===== config.mk =====
export PLATFORM = asap7
export DESIGN_NAME = game_flow_ctrl
export DESIGN_NICKNAME = d
export VERILOG_FILES = /design/src/rtl/game_flow_ctrl.sv
export SDC_FILE = /design/constraint.sdc
export NUM_CORES = 1
export LEC_CHECK = 0
export ABC_AREA = 1
export BUFFER_PORTS_ARGS = -buffer_cell BUFx3_ASAP7_75t_R
export CAP_MARGIN = 0
export CORE_UTILIZATION = 57
export CORNER = TC
export CTS_CLUSTER_SIZE = 8
export DETAILED_ROUTE_END_ITERATION = 8
export HOLD_SLACK_MARGIN = 2.0
export PLACE_DENSITY = 0.85
export SLEW_MARGIN = 25
export SYNTH_ARGS = -nofsm -noshare
export SYNTH_HDL_FRONTEND = slang
export SYNTH_SLANG_ARGS = --single-unit
export TNS_END_PERCENT = 100

===== constraint.sdc =====
# times in ps, capacitances in fF
create_clock -name clk -period 420 [get_ports clk]
set_input_delay 63 -clock clk [delete_from_list [all_inputs] [get_ports clk]]
set_output_delay 63 -clock clk [all_outputs]
set_load 1 [all_outputs]

===== src/rtl/game_flow_ctrl.sv =====
// Game flow sequencer: tick divider, IDLE/RESPAWN/PLAY/DYING/WIN/GAMEOVER FSM, lives and landing score.
// Define GAME_PAUSE_EN to enable the pause button and the PAUSED state.
module game_flow_ctrl #(
   parameter int unsigned TICK_DIV    = 1,
   parameter int unsigned LIVES       = 3,
   parameter int unsigned DEATH_TICKS = 60,
   parameter logic [9:0]  FALL_Y      = 10'd470
) (
   input  logic        clk,
   input  logic        rst,
   input  logic        frame_start,
   input  logic        start_btn,
   input  logic        pause_btn,
   input  logic        player_hit,
   input  logic        reached_goal,
   input  logic [9:0]  player_y,
   input  logic        jump_landed_pulse,
   output logic        game_tick,
   output logic        freeze,
   output logic        respawn_n,
   output logic [2:0]  lives,
   output logic [15:0] score,
   output logic [2:0]  state
);

   typedef enum logic [2:0] {
      S_IDLE     = 3'd0,
      S_RESPAWN  = 3'd1,
      S_PLAY     = 3'd2,
      S_DYING    = 3'd3,
      S_WIN      = 3'd4,
      S_GAMEOVER = 3'd5,
      S_PAUSED   = 3'd6
   } state_t;

`ifdef GAME_PAUSE_EN
   localparam bit PAUSE_EN = 1'b1;
`else
   localparam bit PAUSE_EN = 1'b0;
`endif

   localparam logic [3:0] DIV_LAST   = 4'(TICK_DIV - 1);
   localparam logic [7:0] DEATH_LAST = 8'(DEATH_TICKS - 1);
   localparam logic [2:0] LIVES_INIT = 3'(LIVES);

   state_t      state_reg, state_next;
   logic [3:0]  div_cnt_reg;
   logic [7:0]  dying_cnt_reg, dying_cnt_next;
   logic [2:0]  lives_reg, lives_next;
   logic [15:0] score_reg, score_next;
   logic        start_prev_reg, pause_prev_reg;
   logic        game_tick_reg, freeze_reg, respawn_n_reg;
   logic        start_rise, pause_rise, death;

   assign start_rise = start_btn & ~start_prev_reg;
   assign pause_rise = pause_btn & ~pause_prev_reg;
   assign death      = player_hit | (player_y >= FALL_Y);

   always_ff @(posedge clk or negedge rst) begin
      if (!rst) begin
         state_reg      <= S_IDLE;
         div_cnt_reg    <= '0;
         dying_cnt_reg  <= '0;
         lives_reg      <= LIVES_INIT;
         score_reg      <= '0;
         start_prev_reg <= 1'b0;
         pause_prev_reg <= 1'b0;
         game_tick_reg  <= 1'b0;
         freeze_reg     <= 1'b1;
         respawn_n_reg  <= 1'b1;
      end else begin
         start_prev_reg <= start_btn;
         pause_prev_reg <= pause_btn;
         game_tick_reg  <= 1'b0;
         if (frame_start) begin
            if (div_cnt_reg == DIV_LAST) begin
               div_cnt_reg   <= '0;
               game_tick_reg <= 1'b1;
            end else begin
               div_cnt_reg <= div_cnt_reg + 4'd1;
            end
         end
         state_reg     <= state_next;
         dying_cnt_reg <= dying_cnt_next;
         lives_reg     <= lives_next;
         score_reg     <= score_next;
         // Registered from the next state so freeze/respawn line up with the state they describe.
         freeze_reg    <= (state_next != S_PLAY);
         respawn_n_reg <= (state_next != S_RESPAWN);
      end
   end

   always_comb begin
      state_next     = state_reg;
      dying_cnt_next = dying_cnt_reg;
      lives_next     = lives_reg;
      score_next     = score_reg;
      case (state_reg)
         S_IDLE: begin
            if (start_rise) begin
               lives_next = LIVES_INIT;
               score_next = '0;
               state_next = S_RESPAWN;
            end
         end
         S_RESPAWN: state_next = S_PLAY;
         S_PLAY: begin
            if (jump_landed_pulse && (score_reg != 16'hFFFF))
               score_next = score_reg + 16'd1;
            // Death outranks goal; both are only sampled on a game tick.
            if (game_tick_reg && death) begin
               state_next     = S_DYING;
               dying_cnt_next = '0;
               if (lives_reg != 3'd0)
                  lives_next = lives_reg - 3'd1;
            end else if (game_tick_reg && reached_goal) begin
               state_next = S_WIN;
            end else if (PAUSE_EN && pause_rise) begin
               state_next = S_PAUSED;
            end
         end
         S_DYING: begin
            if (game_tick_reg) begin
               dying_cnt_next = dying_cnt_reg + 8'd1;
               if (dying_cnt_reg == DEATH_LAST)
                  state_next = (lives_reg == 3'd0) ? S_GAMEOVER : S_RESPAWN;
            end
         end
         S_WIN, S_GAMEOVER: begin
            if (start_rise)
               state_next = S_IDLE;
         end
         S_PAUSED: begin
            if (PAUSE_EN && pause_rise)
               state_next = S_PLAY;
         end
         default: state_next = S_IDLE;
      endcase
   end

   assign game_tick = game_tick_reg;
   assign freeze    = freeze_reg;
   assign respawn_n = respawn_n_reg;
   assign lives     = lives_reg;
   assign score     = score_reg;
   assign state     = state_reg;

endmodule

==> flow_summary.json, run 1 <==
{
  "wl_per_cell_um": 1.40,
  "synthTopCellsByArea": "DFFASRHQNx1 (38%), AOI21x1 (9.1%), NOR2x2 (7.6%), NOR2x1 (7.3%), INVx1 (6.2%)",
  "first_pass_iters": 3,
  "grt_max_degree": 39,
  "synth.top_cell.area_share_pct": 37.7,
  "grt-ovfl-total": 0,
  "rows": 30,
  "drc": 0,
  "worst_ep_required_time_ps": 457,
  "antennaDiodeCount": 0,
  "outcome": "finished clean",
  "ff2ff_setup_slack_ps": 51,
  "dieArea_um2": 104,
  "clkPwrFrac_pct": 7.9,
  "fmax_ghz": 2.71,
  "grt_setup_unrepaired": "false",
  "max-slew-margin-rel_pct": 63.0,
  "cap_violations": 0,
  "clock_latency_ps": 54,
  "grt_use_total_pct": 7.73,
  "fin_nets": 392,
  "crit_family": "simple AND/OR/NAND/NOR gates",
  "end_kind": "register",
  "syn_area_um2": 38.2,
  "place_congestion": 0.553,
  "via_per_inst": 5.78,
  "yosysWarnings": 1,
  "intPower_uw": 351,
  "hp-class": "input port to async pin",
  "fin_cells": 435,
  "cts_buffers": 5,
  "die_x_um": 10.2,
  "routed_wl_um": 607,
  "power_frac_comb_pct": 60.1,
  "worst_ir_drop_vdd_uv": 3290,
  "grtUsagem3_pct": 16.5,
  "crit_slowest_cell": "DFFASRHQNx1",
  "largest_reg_flops": 16,
  "final.setup_skew_ps": 5.54,
  "worstPathMaxFanout": 12,
  "r2r-start": "score[0]",
  "start_kind": "register",
  "path_clk_slew_ps": 38,
  "worst-path-buf-inv": 1,
  "syn_to_final_growth_pct": 18.7,
  "syn_avg_cell_area_um2": 0.131,
  "final_cell_mix": "INVx1 (54), BUFx3 (43), DFFASRHQNx1 (38), TIEHIx1 (38), NOR2x1 (32)",
  "crit_chain": "NOR2x2 -> NAND3x1 -> NOR3x1 -> NAND3x1 -> NOR3x1 -> OAI21x1 -> BUFx3 -> AOI21x1 -> NOR2x2",
  "synth-seq-area-share_pct": 37.7,
  "start_util_pct": 57.9,
  "portBuffers": 40,
  "yosys.area.top_type": "DFFASRHQNx1",
  "vias": 2513,
  "cts_tree": "done",
  "drtAntennaViolNets": 0,
  "setup_viol_count_final": 0,
  "hold_viol": 0,
  "max_stage_delay_ps": 85,
  "power_per_cell_area_mw_per_mm2": 14900,
  "grt.busiest_layer": "M3",
  "gr-usage-m4_pct": 3.10,
  "place_inst": 426,
  "synth_cells": 291,
  "cts_buffer_depth": 2,
  "hpwl_um": 483,
  "switching_share_pct": 48.2,
  "p_total_uw": 676,
  "clockRootBuffer": "BUFx2",
  "htreeDepth": 2,
  "grt_pass1_wl_um": 1040,
  "r2r_cells": 9,
  "grt_pass1_vias": 2430,
  "switchingPower_uw": 326,
  "critPathKind": "register to register",
  "seq_power_share_pct": 32.0,
  "synth_cell_type_count": 27,
  "dieHeight_um": 10.2,
  "pin_count": 43,
  "p_leak_nw": 30.2,
  "rr_endpoint": "score[13]",
  "period_share_pct": 87.7,
  "ctsResizeCount": 0,
  "m2_usage_pct": 16.1,
  "setup_tns_ps": 0,
  "critical_path_arrival_ps": 405,
  "coreArea_um2": 66.0,
  "yosys_register_bits": 38,
  "drive_above_1_share_pct": 27.7,
  "cts.sinks": 38,
  "maxSlewViolCount": 0,
  "layout_commonest_cell": "INVx1",
  "period_minus_slack_ps": 369,
  "drt_iter0_markers": 65,
  "tightest_slew_ps": 118
}
## synth_stat cells
library cell,number
OR3x1,7
OA21x2,10
AND3x1,19
BUFx12f,1
AOI21x1,30
DFFASRHQNx1,38
NOR3x1,5
OAI22x1,1
NOR2x2,20
NAND3x2,1
BUFx2,2
NOR2x1,32
AND2x2,8
AO21x1,10
AND5x1,1
INVx1,54
BUFx6f,2
XOR2x2,3
TIEHIx1,1
NOR3x2,2
INVx2,6
BUFx3,1
NAND2x1,24
NAND2x2,1
AOI211x1,1
NAND3x1,2
OAI21x1,9
## routing by layer
metal / up-vias / share of wire (%) / wire (um)
M5: 0 / 2.8 / 17
M6: 0 / 0 / 0
M7: - / 0 / 0
M2: 1355 / 35 / 214
M4: 19 / 9.4 / 57
M1: 1032 / - / -
M3: 107 / 52 / 317
## per-stage QoR
step | setup slack, ps | hold slack [ps] | utilization (%) | area [um2]
after floorplan | 89.6 | 36.3 | - | 39.9
after global placement | 63.8 | 59.1 | 67.7 | 44.7
after detailed placement | 61.5 | 60.2 | 67.7 | 44.7
after CTS | 54.0 | 2.55 | 68.6 | 45.3
after global routing | 39.2 | 17.5 | 68.7 | 45.4
final | 51.5 | 18.9 | 68.7 | 45.4
## area by class of cell
type                       instances  area (um2)
timing repair buffer              45        3.98
multi-input combinational        186        20.3
tap                               60        1.75
inverter                          60        2.71
clock inverter                     2       0.160
clock buffer                       6       0.437
sequential                        38        14.4
tie                               38        1.66
fill                             370        20.6
## worst max path at each step
stage	from	to	slack, ps	depth (start not counted)
finish	score[0]	score[13]	51	9
global route	score[0]	score[13]	39	10
CTS	score[0]	score[13]	54	9
detailed placement	score[0]	score[5]	62	9
global placement	score[0]	score[5]	64	9
floorplan	score[0]	score[5]	90	9
## kinds of logic (layout without fill, tap and decap cells)
group | Yosys count | in the layout | synth area share (%)
other cells | 1 | 38 | 0.114
buf+inv | 66 | 113 | 9.15
xor+xnor | 3 | 3 | 1.26
simple gates | 122 | 122 | 34.1
flops | 38 | 38 | 37.7
compound gates | 61 | 61 | 17.7
## worst register-to-register path: cells and delay by family, from the launching register on
family	cells	stage delay, ps
buf+inv	1	43
simple gates	6	170
flops	1	85
compound gates	2	53
## timing repair
item,4_1_cts,5_1_grt
hold endpoints to repair,0,1
hold buffers,0,1
setup buffers,0,0
setup endpoints to repair,0,0
## power by group through the flow
stage	clock network [mW]	registers, mW	logic, mW
after floorplan	0	0.212	0.342
after global placement	0	0.220	0.404
after detailed placement	0	0.220	0.408
after CTS	0.0544	0.217	0.409
after global routing	0.0575	0.220	0.427
final	0.0535	0.216	0.406
Note: power is estimated with default switching activity, not from simulation.
==> run 2: changes to the inputs <==
Settings changed: ABC_AREA 1 to not set.
==> run 2 against run 1 <==
  * Sequential share of layout area rose by 2.8 points
  * Hold slack got worse by 8.9 ps
  * Clock power rose by 21%
  * Final cell count fell by 9.9%
  * Largest cell class unchanged
  * Largest power group unchanged
==> flow_summary.json, run 2 <==
{
  "outcome": "finished clean",
  "synth-seq-area-share_pct": 41.1,
  "syn_avg_cell_area_um2": 0.136,
  "crit_chain": "OR3x1 -> OR3x1 -> OR4x1 -> BUFx3 -> AOI211x1 -> AO21x1",
  "cap_violations": 0,
  "dieArea_um2": 96.8,
  "antennaDiodeCount": 0,
  "cts.repair_timing.setup_buffer_count": 0,
  "clock_latency_ps": 55,
  "dieHeight_um": 9.84,
  "drive_above_1_share_pct": 27.1,
  "fmax_ghz": 2.73,
  "wl_m4_um": 66,
  "hold_ws_ps": 9.96,
  "seq_power_share_pct": 38.9,
  "cts_buffer_depth": 2,
  "portBuffers": 40,
  "hpwl_um": 513,
  "worst_ir_drop_vdd_uv": 2260,
  "period_share_pct": 87.3,
  "synthFlopType": "DFFASRHQNx1",
  "start_util_pct": 59.6,
  "drt_iter0_markers": 47,
  "pin_count": 43,
  "power_frac_comb_pct": 46.1,
  "period_minus_slack_ps": 367,
  "fin_util_pct": 71.0,
  "htreeDepth": 2,
  "place_congestion": 0.536,
  "setup_tns_ps": 0,
  "syn_area_um2": 35.1,
  "setup_viol_count_final": 0,
  "routed_wl_um": 668,
  "pre_cts_ws_ps": 61.8,
  "synth.most_common_cell": "DFFASRHQNx1",
  "hold_viol": 0,
  "grt_pass1_wl_um": 1100,
  "crit_path_start": "score[6]",
  "crit_top_cell": "OR3x1",
  "maxSlewViolCount": 0,
  "critPathKind": "register to register",
  "final.setup_skew_ps": 6.31,
  "final_cell_mix": "BUFx3 (44), DFFASRHQNx1 (38), TIEHIx1 (38)",
  "hp-class": "input port to register",
  "path_clk_slew_ps": 40,
  "synthTopCellsByCount": "DFFASRHQNx1 (38), INVx1 (37), OR3x1 (25), AO21x1 (16), AND3x1 (15)",
  "synth_cell_type_count": 34,
  "coreArea_um2": 58.8,
  "cts_tree": "done",
  "switching_share_pct": 40.7,
  "r2r-start": "score[6]",
  "drtAntennaViolNets": 0,
  "grt_use_total_pct": 8.54,
  "critical_path_arrival_ps": 407,
  "crit_family": "simple AND/OR/NAND/NOR gates",
  "wl_per_cell_um": 1.70,
  "synthTopCellsByArea": "DFFASRHQNx1 (41%), OR3x1 (6.2%), INVx1 (4.6%), AO21x1 (4.0%), AND3x1 (3.7%)",
  "vias": 2641,
  "worst-path-buf-inv": 1,
  "yosys_register_bits": 38,
  "worst_ep_required_time_ps": 461,
  "yosysWarnings": 1,
  "layout_commonest_cell": "BUFx3",
  "hp-start": "frame_start",
  "fin_nets": 353,
  "intPower_uw": 256,
  "crit_slowest_cell": "OR4x1",
  "largest_reg_flops": 16,
  "clkPwrFrac_pct": 15.0,
  "synth.top_cell.area_share_pct": 41.1,
  "drc": 0,
  "end_kind": "register",
  "rows": 28,
  "yosys.area.top_type": "DFFASRHQNx1",
  "m2Wirelength_um": 240,
  "max-slew-margin-rel_pct": 59.3,
  "wl_m3_um": 346,
  "switchingPower_uw": 176,
  "cts_buffers": 5,
  "worstPathMaxFanout": 16,
  "via_per_inst": 6.74,
  "max_stage_delay_ps": 88,
  "grt-ovfl-total": 0,
  "die_x_um": 9.84,
  "grt_max_degree": 39,
  "tightest_slew_ps": 130,
  "async_reset_ff_share_pct": 100,
  "worst_slack_ps": 53.4,
  "synth_cells": 258,
  "syn_to_final_growth_pct": 19.1,
  "clockRootBuffer": "BUFx2",
  "p_total_uw": 431,
  "start_kind": "register",
  "p_leak_nw": 30.6,
  "power_per_cell_area_mw_per_mm2": 10300,
  "first_pass_iters": 4,
  "grt_setup_unrepaired": "false",
  "grt_pass1_vias": 2470,
  "cts.sinks": 38
}
## run 2: cell types whose count changed in the layout (fill, tap and decap cells not counted), moves of 6 or more
cell / delta
NOR2x1: -19
NOR2x2: -20
INVx2: -6
INVx1: -17
AND4x1: +7
AO21x1: +6
OR2x2: +6
OR3x1: +18
AOI21x1: -26
NAND2x1: -16
OR4x1: +10
OAI22x1: +6
## run 2: path summary, 6_finish.rpt
| check | endpoint | slack (ps) | cells past startpoint |
|---|---|---|---|
| min reg2reg | score[8] | 63 | 1 |
| max reg2reg | score[0] | 53 | 6 |
| max in group asynchronous | lives[1] | 337 | 1 |
| min | div_cnt_reg[0] | 10 | 2 |
| max | score[0] | 53 | 6 |
| min in group asynchronous | div_cnt_reg[1] | 17 | 1 |
## run 2: final cells by class
cell class              instances  area, um2
flip-flops and latches         38       14.4
fillers                       321       17.0
well taps                      56       1.63
tie cells                      38       1.66
multi-input cells             170       17.8
inverters                      37       1.62
clock buffers                   6      0.569
clock inverters                 2      0.190
repair buffers                 45       3.92
## run 2: power groups by stage
stage                     Clock (mW)  Combinational, mW  Sequential, mW
final                         0.0649              0.199           0.168
after global routing          0.0676              0.208           0.171
after detailed placement           0              0.198           0.171
after floorplan                    0              0.154           0.165
after global placement             0              0.196           0.170
after CTS                     0.0652              0.199           0.168
## run 2: stage by stage
stage	cells	instance area, um2
floorplan	295	36.7
global placement	383	40.9
detailed placement	383	40.9
CTS	391	41.7
global route	392	41.8
finish	392	41.8
## run 2: worst reg2reg max path, stage delays in order, from the launching register on
cell and delay [ps]:
DFFASRHQNx1 81, OR3x1 54, OR3x1 45, OR4x1 88, BUFx3 47, AOI211x1 17
AO21x1 22
## run 2: per-layer routing
layer	GRT usage, %	part of all wire (%)	up-vias
M1	-	-	1023
M2	18.5	36	1437
M3	17.9	52	162
M4	3.04	9.9	19
M5	2.12	2.2	0
M6	0	0	0
M7	0	0	-
## run 2: kinds of logic after synthesis
kind of cell           count (synthesis)  synth area share, %
AO/OA/AOI/OAI                         61                 20.5
XOR/XNOR                               4                 1.83
buffers and inverters                 49                 8.11
flip-flops                            38                 41.1
other                                  1                0.125
AND/OR/NAND/NOR                      105                 28.4
## run 2: what timing repair did
item,4_1_cts,5_1_grt
endpoints found under the hold margin,0,1
gates resized for setup,0,0
hold buffers,0,1
==> run 3: changes to the inputs <==
Settings changed: CORE_UTILIZATION 57 to 52, PLACE_DENSITY 0.85 to 0.82, REMOVE_ABC_BUFFERS set to 1.
Clock period 420 ps to 320 ps, I/O delays scaled along.
==> run 3 against run 2 <==
  * Via count grew 4.1%
  * Clock skew down 1.2 ps
  * Die area is 7.6% higher
  * Flip-flop and latch count stayed put
  * Global-route usage shrank 0.16 points
==> flow_summary.json, run 3 (synthesis gave the netlist of run 2 again) <==
{
  "outcome": "finished clean",
  "drtAntennaViolNets": 0,
  "maxSlewViolCount": 0,
  "place_inst": 403,
  "layout_commonest_cell": "BUFx3",
  "clockRootBuffer": "BUFx2",
  "largest_reg_flops": 16,
  "worstPathMaxFanout": 11,
  "grt_use_total_pct": 8.38,
  "period_minus_slack_ps": 312,
  "grt_pass1_vias": 2547,
  "dieHeight_um": 10.2,
  "grt.busiest_layer": "M2",
  "fin_util_pct": 65.7,
  "setup_viol_count_final": 0,
  "dieArea_um2": 104,
  "hold_viol": 0,
  "m2_usage_pct": 17.9,
  "die_x_um": 10.2,
  "drive_above_1_share_pct": 30.6,
  "start_kind": "register",
  "p_leak_nw": 33.5,
  "grt-ovfl-total": 0,
  "grt_max_degree": 39,
  "placed_cell_area_um2": 42.4,
  "grt_pass1_wl_um": 1130,
  "n_fill_cell": 373,
  "cts_buffer_depth": 2,
  "critPathKind": "register to register",
  "hpwl_um": 523,
  "fin_nets": 370,
  "via_per_inst": 6.65,
  "clock_latency_ps": 54,
  "gr-usage-m4_pct": 3.17,
  "setup_tns_ps": 0,
  "final_cell_mix": "BUFx3 (60), DFFASRHQNx1 (38), TIEHIx1 (38)",
  "critical_path_arrival_ps": 363,
  "rows": 30,
  "cts.repair_timing.setup_buffer_count": 0,
  "portBuffers": 40,
  "period_share_pct": 97.4,
  "first_pass_iters": 4,
  "cap_violations": 0,
  "routed_wl_um": 667,
  "htreeDepth": 2,
  "worst_ep_required_time_ps": 372,
  "cts_buffers": 5,
  "fmax_ghz": 3.21,
  "path_clk_slew_ps": 36,
  "grt_setup_unrepaired": "false",
  "wl_per_cell_um": 1.62,
  "pin_count": 43,
  "max-slew-margin-rel_pct": 63.0,
  "coreArea_um2": 66.0,
  "vias": 2748,
  "hp-class": "input port to async pin",
  "power_per_cell_area_mw_per_mm2": 13600,
  "cts_tree": "done",
  "drt_iter0_markers": 63,
  "final.setup_skew_ps": 5.12,
  "fin_cells": 413,
  "grtUsagem3_pct": 17.7,
  "cts.sinks": 38,
  "syn_to_final_growth_pct": 23.9,
  "drc": 0,
  "worst_ir_drop_vdd_uv": 3510,
  "place_congestion": 0.559,
  "start_util_pct": 53.1,
  "end_kind": "register",
  "design_area_um2": 43.4,
  "tightest_slew_ps": 118,
  "antennaDiodeCount": 0
}
## run 3: changes by cell type in the layout (fill, tap and decap cells not counted), sizes merged
cell	before	now
INV	39	38
BUF	51	69
## run 3: routing by layer
| metal | up-vias | wire [um] |
|---|---|---|
| M1 | 1057 | - |
| M2 | 1518 | 225 |
| M3 | 154 | 354 |
| M4 | 19 | 70 |
| M5 | 0 | 16 |
| M6 | 0 | 0 |
| M7 | - | 0 |
## run 3: repair_timing
| item | CTS | global route |
|---|---|---|
| hold buffers | 2 | 0 |
| endpoints found under the hold margin | 2 | 0 |
| resized for setup | 0 | 0 |
## run 3: power by group
| group | internal (mW) | switching [mW] | leakage (nW) |
|---|---|---|---|
| clock | 0.0409 | 0.0483 | 0.989 |
| sequential | 0.169 | 0.0388 | 6.22 |
| combinational | 0.151 | 0.144 | 26.3 |
| total | 0.361 | 0.231 | 33.5 |
## run 3: worst max-delay path, stage by stage (launching register included)
cell         delay (ps)
DFFASRHQNx1          78
OR4x1                50
OR3x1                41
OR4x1                44
BUFx3                32
AND2x2               30
AO32x1               33
## run 3: stage by stage
step	setup WS, ps	hold slack [ps]	power (mW)
after floorplan	-41.2	21.3	0.407
after global placement	17.7	56.8	0.500
after detailed placement	14.4	57.3	0.507
after CTS	10.0	4.69	0.594
after global routing	4.65	3.48	0.614
final	8.47	4.13	0.592
## run 3: area by class of cell
| class | instances | area [um2] | area share, % |
|---|---|---|---|
| multi-input combinational | 170 | 17.8 | 40.9 |
| timing repair buffer | 62 | 5.39 | 12.4 |
| clock inverter | 1 | 0.0875 | 0.201 |
| tap | 60 | 1.75 | 4.03 |
| tie | 38 | 1.66 | 3.83 |
| inverter | 37 | 1.62 | 3.73 |
| clock buffer | 7 | 0.744 | 1.71 |
| sequential | 38 | 14.4 | 33.2 |
## run 3: worst paths after layout
kind,startpoint,endpoint,slack (ps),cells after the start
setup / recovery,score[8],score[13],8,6
hold / removal,rst,score[6],4,1
hold reg to reg,lives[0],lives[1],60,1
setup reg to reg,score[8],score[13],8,6
max in group asynchronous,rst,lives[0],256,1
min in group clk,start_btn,start_prev_reg,10,2
